[config.mk]
export PLATFORM = asap7
export DESIGN_NAME = altitude_sensor_filter
export DESIGN_NICKNAME = d
export VERILOG_FILES = /design/src/rtl/altitude_pkg.sv /design/src/rtl/sensor_channel.sv /design/src/rtl/altitude_sensor_filter.sv
export SDC_FILE = /design/constraint.sdc
export NUM_CORES = 1
export LEC_CHECK = 0
export BUFFER_PORTS_ARGS = -buffer_cell BUFx3_ASAP7_75t_R
export CELL_PAD_IN_SITES_DETAIL_PLACEMENT = 1
export CELL_PAD_IN_SITES_GLOBAL_PLACEMENT = 1
export CORE_UTILIZATION = 35
export CORNER = WC
export CTS_CLUSTER_DIAMETER = 5
export DETAILED_ROUTE_END_ITERATION = 8
export HOLD_SLACK_MARGIN = 15.0
export PLACE_DENSITY = 0.63
export REMOVE_ABC_BUFFERS = 1
export SETUP_SLACK_MARGIN = 50.0
export SLEW_MARGIN = 20
export SYNTH_ARGS = -nofsm -noshare
export SYNTH_HDL_FRONTEND = slang
export SYNTH_HIERARCHICAL = 1
export SYNTH_MINIMUM_KEEP_SIZE = 0
export SYNTH_SLANG_ARGS = --single-unit
[constraint.sdc]
# times in ps, capacitances in fF
create_clock -name clk -period 970 [get_ports clk]
set_clock_uncertainty 20 [all_clocks]
set_input_delay 97 -clock clk [delete_from_list [all_inputs] [get_ports clk]]
set_output_delay 97 -clock clk [all_outputs]
set_load 1 [all_outputs]
[src/rtl/altitude_pkg.sv]
// Shared types for the altitude front-end: flight-mode encodings and the mode transition rule.
package altitude_pkg;

  localparam int unsigned DEF_DATA_W = 16;

  typedef enum logic [1:0] {
    S_BEKLE = 2'd0,
    S_CALIS = 2'd1,
    S_KISMI = 2'd2,
    S_HATA  = 2'd3
  } state_t;

  // Mode follows sensor freshness; leaving S_BEKLE needs both sensors, leaving S_HATA needs one.
  function automatic state_t next_state(input state_t s, input logic g_ok, input logic a_ok);
    state_t n;
    n = s;
    case (s)
      S_BEKLE: n = (g_ok && a_ok) ? S_CALIS : S_BEKLE;
      S_HATA:  n = (g_ok || a_ok) ? S_KISMI : S_HATA;
      default: n = (g_ok && a_ok) ? S_CALIS : ((g_ok || a_ok) ? S_KISMI : S_HATA);
    endcase
    return n;
  endfunction

endpackage

[src/rtl/sensor_channel.sv]
// One altitude sensor: moving-average ring buffer with preload on first sample,
// staleness watchdog, and a registered filtered value one cycle after the update.
module sensor_channel
  import altitude_pkg::*;
#(
  parameter int unsigned DATA_W      = DEF_DATA_W,
  parameter int unsigned AVG_DEPTH   = 4,
  parameter int unsigned TIMEOUT_CYC = 1000
) (
  input  logic              clk,
  input  logic              rst_n,
  input  logic [DATA_W-1:0] sample,
  input  logic              sample_valid,
  output logic [DATA_W-1:0] filt,
  output logic              upd,
  output logic              fresh,
  output logic              stale
);

  localparam int unsigned AVG_SH = $clog2(AVG_DEPTH);
  localparam int unsigned SUM_W  = DATA_W + AVG_SH;
  localparam int unsigned CNT_W  = $clog2(TIMEOUT_CYC + 1);

  logic [DATA_W-1:0] ring_q [AVG_DEPTH];
  logic [AVG_SH-1:0] ptr_q;
  logic [SUM_W-1:0]  sum_q;
  logic [CNT_W-1:0]  cnt_q;
  logic              filled_q;
  logic              upd_q;

  always_ff @(posedge clk) begin
    if (!rst_n) begin
      for (int i = 0; i < int'(AVG_DEPTH); i++) ring_q[i] <= '0;
      ptr_q    <= '0;
      sum_q    <= '0;
      cnt_q    <= '0;
      filled_q <= 1'b0;
      upd_q    <= 1'b0;
      stale    <= 1'b0;
      filt     <= '0;
      upd      <= 1'b0;
      fresh    <= 1'b0;
    end else begin
      upd_q <= sample_valid;
      filt  <= DATA_W'(sum_q >> AVG_SH);
      upd   <= upd_q;
      fresh <= filled_q;
      if (sample_valid) begin
        cnt_q    <= '0;
        stale    <= 1'b0;
        filled_q <= 1'b1;
        if (!filled_q) begin
          // Empty channel: seed the whole window so the average is valid at once.
          for (int i = 0; i < int'(AVG_DEPTH); i++) ring_q[i] <= sample;
          sum_q <= SUM_W'(sample) << AVG_SH;
        end else begin
          ring_q[ptr_q] <= sample;
          sum_q         <= sum_q - SUM_W'(ring_q[ptr_q]) + SUM_W'(sample);
          ptr_q         <= ptr_q + AVG_SH'(1);
        end
      end else if (cnt_q != CNT_W'(TIMEOUT_CYC)) begin
        cnt_q <= cnt_q + CNT_W'(1);
        // Going stale also empties the window so the next sample re-seeds it.
        if (cnt_q == CNT_W'(TIMEOUT_CYC - 1)) begin
          stale    <= 1'b1;
          filled_q <= 1'b0;
        end
      end
    end
  end

endmodule

[src/rtl/altitude_sensor_filter.sv]
// Altitude front-end: two filtered sensor channels, GNSS/altimeter fusion,
// flight-mode tracking and health flags; ortalama_o/veri_hazir_o lag a sample by two cycles.
module altitude_sensor_filter
  import altitude_pkg::*;
#(
  parameter int unsigned DATA_W      = DEF_DATA_W,
  parameter int unsigned AVG_DEPTH   = 4,
  parameter int unsigned TIMEOUT_CYC = 1000,
  parameter int unsigned MAX_DIFF    = 9
) (
  input  logic              clk,
  input  logic              rst_n,
  input  logic [DATA_W-1:0] gnss_i,
  input  logic              gnss_valid_i,
  input  logic [DATA_W-1:0] altimetre_i,
  input  logic              altimetre_valid_i,
  output logic [DATA_W-1:0] gnss_o,
  output logic [DATA_W-1:0] altimetre_o,
  output logic [DATA_W-1:0] ortalama_o,
  output logic              veri_hazir_o,
  output logic              gnss_asim_o,
  output logic              altimetre_asim_o,
  output logic              sensor_hata_o
);

  logic        g_upd, a_upd, g_fresh, a_fresh;
  logic [DATA_W:0]   pair_sum_c;
  logic [DATA_W-1:0] diff_c;
  logic [DATA_W-1:0] fused_c;
  state_t      state_q, state_n_c;
  logic        pulse_c;

  sensor_channel #(
    .DATA_W(DATA_W), .AVG_DEPTH(AVG_DEPTH), .TIMEOUT_CYC(TIMEOUT_CYC)
  ) u_gnss (
    .clk(clk), .rst_n(rst_n), .sample(gnss_i), .sample_valid(gnss_valid_i),
    .filt(gnss_o), .upd(g_upd), .fresh(g_fresh), .stale(gnss_asim_o)
  );

  sensor_channel #(
    .DATA_W(DATA_W), .AVG_DEPTH(AVG_DEPTH), .TIMEOUT_CYC(TIMEOUT_CYC)
  ) u_altimetre (
    .clk(clk), .rst_n(rst_n), .sample(altimetre_i), .sample_valid(altimetre_valid_i),
    .filt(altimetre_o), .upd(a_upd), .fresh(a_fresh), .stale(altimetre_asim_o)
  );

  // Fusion: average when sensors agree, trust GNSS on disagreement, else the fresh one.
  always_comb begin
    pair_sum_c = {1'b0, gnss_o} + {1'b0, altimetre_o};
    diff_c     = (gnss_o >= altimetre_o) ? (gnss_o - altimetre_o) : (altimetre_o - gnss_o);
    fused_c    = ortalama_o;
    if (g_fresh && a_fresh) begin
      fused_c = (diff_c > DATA_W'(MAX_DIFF)) ? gnss_o : DATA_W'(pair_sum_c >> 1);
    end else if (g_fresh) begin
      fused_c = gnss_o;
    end else if (a_fresh) begin
      fused_c = altimetre_o;
    end
    state_n_c = next_state(state_q, g_fresh, a_fresh);
    pulse_c   = (g_upd || a_upd) && ((state_n_c == S_CALIS) || (state_n_c == S_KISMI));
  end

  always_ff @(posedge clk) begin
    if (!rst_n) begin
      state_q       <= S_BEKLE;
      ortalama_o    <= '0;
      veri_hazir_o  <= 1'b0;
      sensor_hata_o <= 1'b0;
    end else begin
      state_q       <= state_n_c;
      veri_hazir_o  <= pulse_c;
      sensor_hata_o <= (state_n_c != S_CALIS);
      if (pulse_c) ortalama_o <= fused_c;
    end
  end

endmodule

==> flow_summary.yaml, run 1 <==
outcome:
  status: "complete, no violations"
timing:
  rsz0062_at_grt: "yes"
  setup_viol: 0
  max_slew.worst_pin.slew_ps: 237
  period_needed_ps: 892
  slew_headroom_pct: 26.1
  period_share_pct: 92.0
  hold_viol: 0
  slew_viol_final: 0
  hold_ws_ps: 21.8
  fmax_mhz: 1120
clock_tree:
  clkSinkCount: 254
  cts_buffer_depth: 3
  clk_latency_ps: 140
  cts_tree: "built"
  cts_htree_levels: 2
  numCtsBuffers: 43
  cts_root_buf: "BUFx8"
  path_clk_slew_ps: 17
critical_path:
  cp-start-kind: "register"
  worstPathArrival_ps: 991
  crit_fanout: 13
  crit_type: "register to register"
  crit_path_end_kind: "register"
  required_ps: 1069
floorplanning:
  io_pins: 88
  die-area_um2: 812
  initial_core_util_pct: 35.5
  dieHeight_um: 28.5
  dieWidth_um: 28.5
  std_cell_rows: 97
  core_region_area_um2: 693
routing:
  antenna_left: 0
  via_count: 18400
  wirelength_um: 6270
  first_iter_violations: 291
  post-route-drc-count: 0
  dr.pass1.iters: 4
  wl_per_cell_um: 2.54
  viasPerCell: 7.46
finish:
  multi_input_area_um2: 147
  final_cell_mix: "INVx1 (321), AO21x1 (277), DFFHQNx1 (252)"
  diodes: 0
  areaGrowthSynthToFinish_pct: 14.3
  seq_area_um2: 74.1
  fill_cells: 4257
  fin_nets: 2264
  final_cell_area_um2: 281
  layout_commonest_cell: "INVx1"
  drive_above_1_share_pct: 35.8
job:
  maxCapViolations: 0
pwr:
  power.density_nw_per_um2: 4290
  irDropWorstVdd_mv: 1.74
  total_power_mw: 1.21
  leakagePower_nw: 3570
worst_hold_path:
  worstHoldPathType: "input pin to register"
logic_synthesis:
  yosysWarnings: 34
  synth_seq_area_share_pct: 30.1
  ys_types: 47
  netlist.area_leader.share_pct: 30.1
  netlist_area_um2: 246
  synthCells: 2048
  syn_avg_cell_area_um2: 0.120
  yosys-top-cells-area: "DFFHQNx1 (30%), AO21x1 (9.9%), AND3x1 (6.7%), INVx1 (5.7%), AND2x2 (4.4%)"
  synth.ff_latch_count: 254
  yosys.area.top_type: "DFFHQNx1"
global_route:
  globalRoute.totalOverflow: 0
  grt_pass1_wl_um: 9520
  grt_use_total_pct: 9.02
  grt_pass1_vias: 17300
  grt_max_degree: 75
placed_design:
  place_area_um2: 254
  dpl.hpwl_um: 4440
  io_buffer_count: 87
  place_congestion: 0.565
cells in the mapped netlist, drive strengths merged:
cell    count
NOR2       49
OA21       43
XOR2       57
INV       324
AOI21      13
AOI221      2
AND4       24
MAJ        68
OR2        24
OAI22       1
FA         34
AO32       20
DFFHQN    254
AO21      280
AO222      23
NOR3        4
AO22        5
AOI22       6
XNOR2      60
OR3        46
OA31        3
OA211      70
AND3      187
OAI21      32
AO211       3
OR4        10
AO31       15
AO221      13
OR5         2
AND2      125
NAND3       5
AND5       10
NAND2     109
BUF       121
AOI211      6
cell families (layout without fill, tap and decap cells):
family          Yosys count  in the layout  synth area share [%]
compound gates          535            535                  23.8
xor+xnor                117            117                  7.72
fa+ha+maj               102            102                  6.45
buf+inv                 445            624                  9.88
flops                   254            254                  30.1
simple gates            595            595                  22.0
critical path, cell delays in order (launching register included):
cell      delay, ps
DFFHQNx1         72
INVx1            73
INVx1            45
AO21x1           55
AOI21x1          47
OA31x2           70
AO22x1           51
XNOR2x2          58
OR5x1            74
OR4x1            74
AOI22x1          62
NAND2x2          57
AND5x1           56
OR3x2            53
final timing paths:
check | startpoint | end | slack (ps) | cells past startpoint
worst max-delay path | u_gnss/filt[0] | ortalama_o[13] | 78 | 13
worst min-delay path | altimetre_i[7] | u_altimetre/sum_q[9] | 22 | 3
worst max register to register | u_gnss/filt[0] | ortalama_o[13] | 78 | 13
worst min register to register | u_altimetre/stale | u_altimetre/stale | 58 | 1
routing by layer:
layer | vias to the layer above | wire (µm) | GRT usage [%] | part of all wire (%)
M5 | 0 | 123 | 1.56 | 2.0
M1 | 7130 | - | - | -
M2 | 10500 | 2710 | 21.8 | 43
M3 | 651 | 3090 | 18.5 | 49
M6 | 0 | 0 | 0 | 0
M7 | - | 0 | 0 | 0
M4 | 123 | 346 | 1.80 | 5.5
registers in the layout (all words and copies together) (netlist names), 16 cells and up, named ones only:
signal / flops
u_altimetre/ring_q: 64
u_gnss/ring_q: 64
u_altimetre/sum_q: 18
u_gnss/sum_q: 18
ortalama_o: 16
u_altimetre/filt: 16
u_gnss/filt: 16
power breakdown:
part           switching (mW)  internal [mW]
clock network           0.146          0.285
registers              0.0157          0.280
logic                   0.227          0.249
total                   0.388          0.815
stage by stage:
| stage | util (%) | instances | setup TNS (ps) | worst slack (ps) |
|---|---|---|---|---|
| after floorplan | - | 1927 | -3442 | -207 |
| after global placement | 36.6 | 2295 | 0 | 54.2 |
| after detailed placement | 36.6 | 2295 | 0 | 40.3 |
| after CTS | 40.4 | 2458 | 0 | 48.1 |
| after global routing | 40.5 | 2470 | 0 | 40.3 |
| final | 40.5 | 2470 | 0 | 77.8 |
cell type report:
type,instances,area share [%]
clock buffers,54,5.60
clock inverters,24,1.54
inverters,324,5.08
multi-input cells,1349,52.5
flip-flops and latches,254,26.4
well taps,243,2.52
repair buffers,222,6.40
what timing repair did:
action	in CTS	in global routing
pin swaps	2	7
setup buffers	5	10
resized for setup	0	3
endpoints found under the hold margin	165	2
hold buffers	80	2
endpoints found under the setup margin	6	11
Power figures use the tool's default switching activity.
==> inputs of run 2 (changes only) <==
--- a/config.mk
+++ b/config.mk
@@ -8,6 +8,7 @@
 export BUFFER_PORTS_ARGS = -buffer_cell BUFx3_ASAP7_75t_R
 export CELL_PAD_IN_SITES_DETAIL_PLACEMENT = 1
 export CELL_PAD_IN_SITES_GLOBAL_PLACEMENT = 1
+export CORE_ASPECT_RATIO = 0.5
 export CORE_UTILIZATION = 35
 export CORNER = WC
 export CTS_CLUSTER_DIAMETER = 5
==> run 2 against run 1 <==
  * Sequential power barely moved
  * Sequential share of layout area rose by 0.58 points
  * Worst setup slack got worse by 6.6 ps
  * Largest power group unchanged
  * Highest routed layer unchanged
  * Largest cell class unchanged
  * Global-route usage fell by 0.34 points
  * Count of clock-buffer cells in the layout fell by 12
  * Maximum frequency fell by 0.73%
  * Register-to-register slack got worse by 7 ps
  * Hold slack improved by 2.3 ps
==> flow_summary.yaml, run 2 (same netlist as run 1, synthesis figures left out) <==
finish:
  fin_nets: 2252
  drive_above_1_share_pct: 35.3
  areaGrowthSynthToFinish_pct: 11.8
  final_cell_mix: "INVx1 (320), AO21x1 (277), DFFHQNx1 (252)"
  fin_cells: 2382
  diodes: 0
  final_cell_area_um2: 275
  reg_top3: "u_altimetre/ring_q (64), u_gnss/ring_q (64)"
  layout_commonest_cell: "INVx1"
  fill_cells: 4307
routing:
  wl_per_cell_um: 2.53
  wl_m4_um: 328
  antenna_left: 0
  dr.pass1.iters: 4
  post-route-drc-count: 0
  wl_m2_um: 2730
  via_count: 18200
  first_iter_violations: 321
  m3_length_um: 2840
  viasPerCell: 7.65
  wirelength_um: 6030
floorplanning:
  dieHeight_um: 20.7
  dieWidth_um: 39.5
  die-area_um2: 819
  initial_core_util_pct: 35.3
  io_pins: 88
  std_cell_rows: 69
  core_region_area_um2: 697
critical_path:
  crit_type: "register to register"
  worstPathArrival_ps: 1001
  cp-start-kind: "register"
  crit_fanout: 39
  crit_path_end_kind: "register"
  required_ps: 1072
timing:
  rsz0062_at_grt: "yes"
  period_share_pct: 92.7
  period_needed_ps: 899
  fmax_mhz: 1110
  slew_headroom_pct: 27.6
  slew_viol_final: 0
  max_slew.worst_pin.slew_ps: 232
  setup_viol: 0
  hold_viol: 0
clock_tree:
  cts_htree_levels: 2
  path_clk_slew_ps: 20
  cts_root_buf: "BUFx8"
  clk_latency_ps: 134
  cts_buffer_depth: 3
  cts_tree: "built"
  numCtsBuffers: 35
  clkSinkCount: 254
pwr:
  comb_power_share_pct: 42.2
  swShare_pct: 33.4
  irDropWorstVdd_mv: 1.41
  p_int_mw: 0.749
  clockPowerShare_pct: 31.5
  power.switching_mw: 0.377
  p_seq_share_pct: 26.3
  leakagePower_nw: 3490
  power.density_nw_per_um2: 4110
global_route:
  grt_pass1_vias: 17000
  grt_use_total_pct: 8.67
  globalRoute.totalOverflow: 0
  grt_pass1_wl_um: 9180
  grt_max_degree: 82
worst_hold_path:
  worstHoldPathType: "input pin to register"
  min-delay-start: "gnss_i[11]"
job:
  maxCapViolations: 0
placed_design:
  dp_cells: 2226
  dpl.hpwl_um: 4290
  place_congestion: 0.563
  io_buffer_count: 87
  place_area_um2: 252
outcome:
  status: "complete, no violations"
[run 2: cell count changes in the layout (fill, tap and decap cells not counted), sizes merged]
cell | before | now
CKINVDC | 7 | 8
INV | 341 | 338
BUF | 276 | 260
[run 2: layout make-up]
| type | count | area [µm²] | area share (%) |
|---|---|---|---|
| clock inverters | 22 | 4.39 | 1.60 |
| multi-input cells | 1349 | 147 | 53.6 |
| clock buffers | 42 | 12.0 | 4.36 |
| flip-flops and latches | 254 | 74.1 | 27.0 |
| inverters | 324 | 14.3 | 5.19 |
| repair buffers | 218 | 17.6 | 6.42 |
| well taps | 173 | 5.04 | 1.83 |
[run 2: worst max-delay path: stages, from the launching register on]
cell      delay, ps
DFFHQNx3        105
BUFx6f           62
BUFx3            87
NAND2x1          21
OA211x2          56
AO21x1           43
FAx1            121
OA211x2          95
OR2x2            42
MAJx2            44
MAJx2            43
AOI211x1         24
XOR2x2           44
AO222x2          63
[run 2: worst paths after layout]
path / slack [ps] / cells past startpoint / to
setup / recovery: 71 / 13 / u_gnss/sum_q[16]
hold / removal: 24 / 3 / u_gnss/sum_q[13]
setup reg to reg: 71 / 13 / u_gnss/sum_q[16]
hold reg to reg: 59 / 1 / u_altimetre/stale
[run 2: timing repair]
action / in CTS / in global routing
hold buffers: 68 / 2
gates resized for setup: 0 / 2
setup buffers: 7 / 15
endpoints found under the setup margin: 8 / 14
pin swaps: 3 / 8
gates cloned: 0 / 0
endpoints found under the hold margin: 161 / 2
[run 2: power by group through the flow]
stage          clock, mW  combinational (mW)  sequential, mW
2_1_floorplan          0               0.399           0.302
3_3_place_gp           0               0.463           0.303
3_5_place_dp           0               0.464           0.303
4_1_cts            0.360               0.472           0.297
5_1_grt            0.371               0.500           0.298
6_report           0.356               0.477           0.297
[run 2: stage by stage]
stage | worst slack [ps] | hold slack (ps) | TNS [ps] | util [%] | total power [mW]
final | 71.2 | 24.1 | 0 | 39.4 | 1.13
after global routing | 41.6 | 15.1 | 0 | 39.4 | 1.17
after CTS | 51.2 | 15.2 | 0 | 39.2 | 1.13
after detailed placement | 35.7 | 59.4 | 0 | 36.1 | 0.768
after global placement | 43.9 | 60.0 | 0 | 36.1 | 0.766
after floorplan | -207 | 55.0 | -3442 | - | 0.701
[run 2: per-layer routing]
metal	global-route usage, %	part of all wire, %	vias up
M7	0	0	-
M6	0	0	0
M5	1.51	2.2	0
M4	1.43	5.4	131
M3	17.0	47	678
M2	22.1	45	10300
M1	-	-	7099
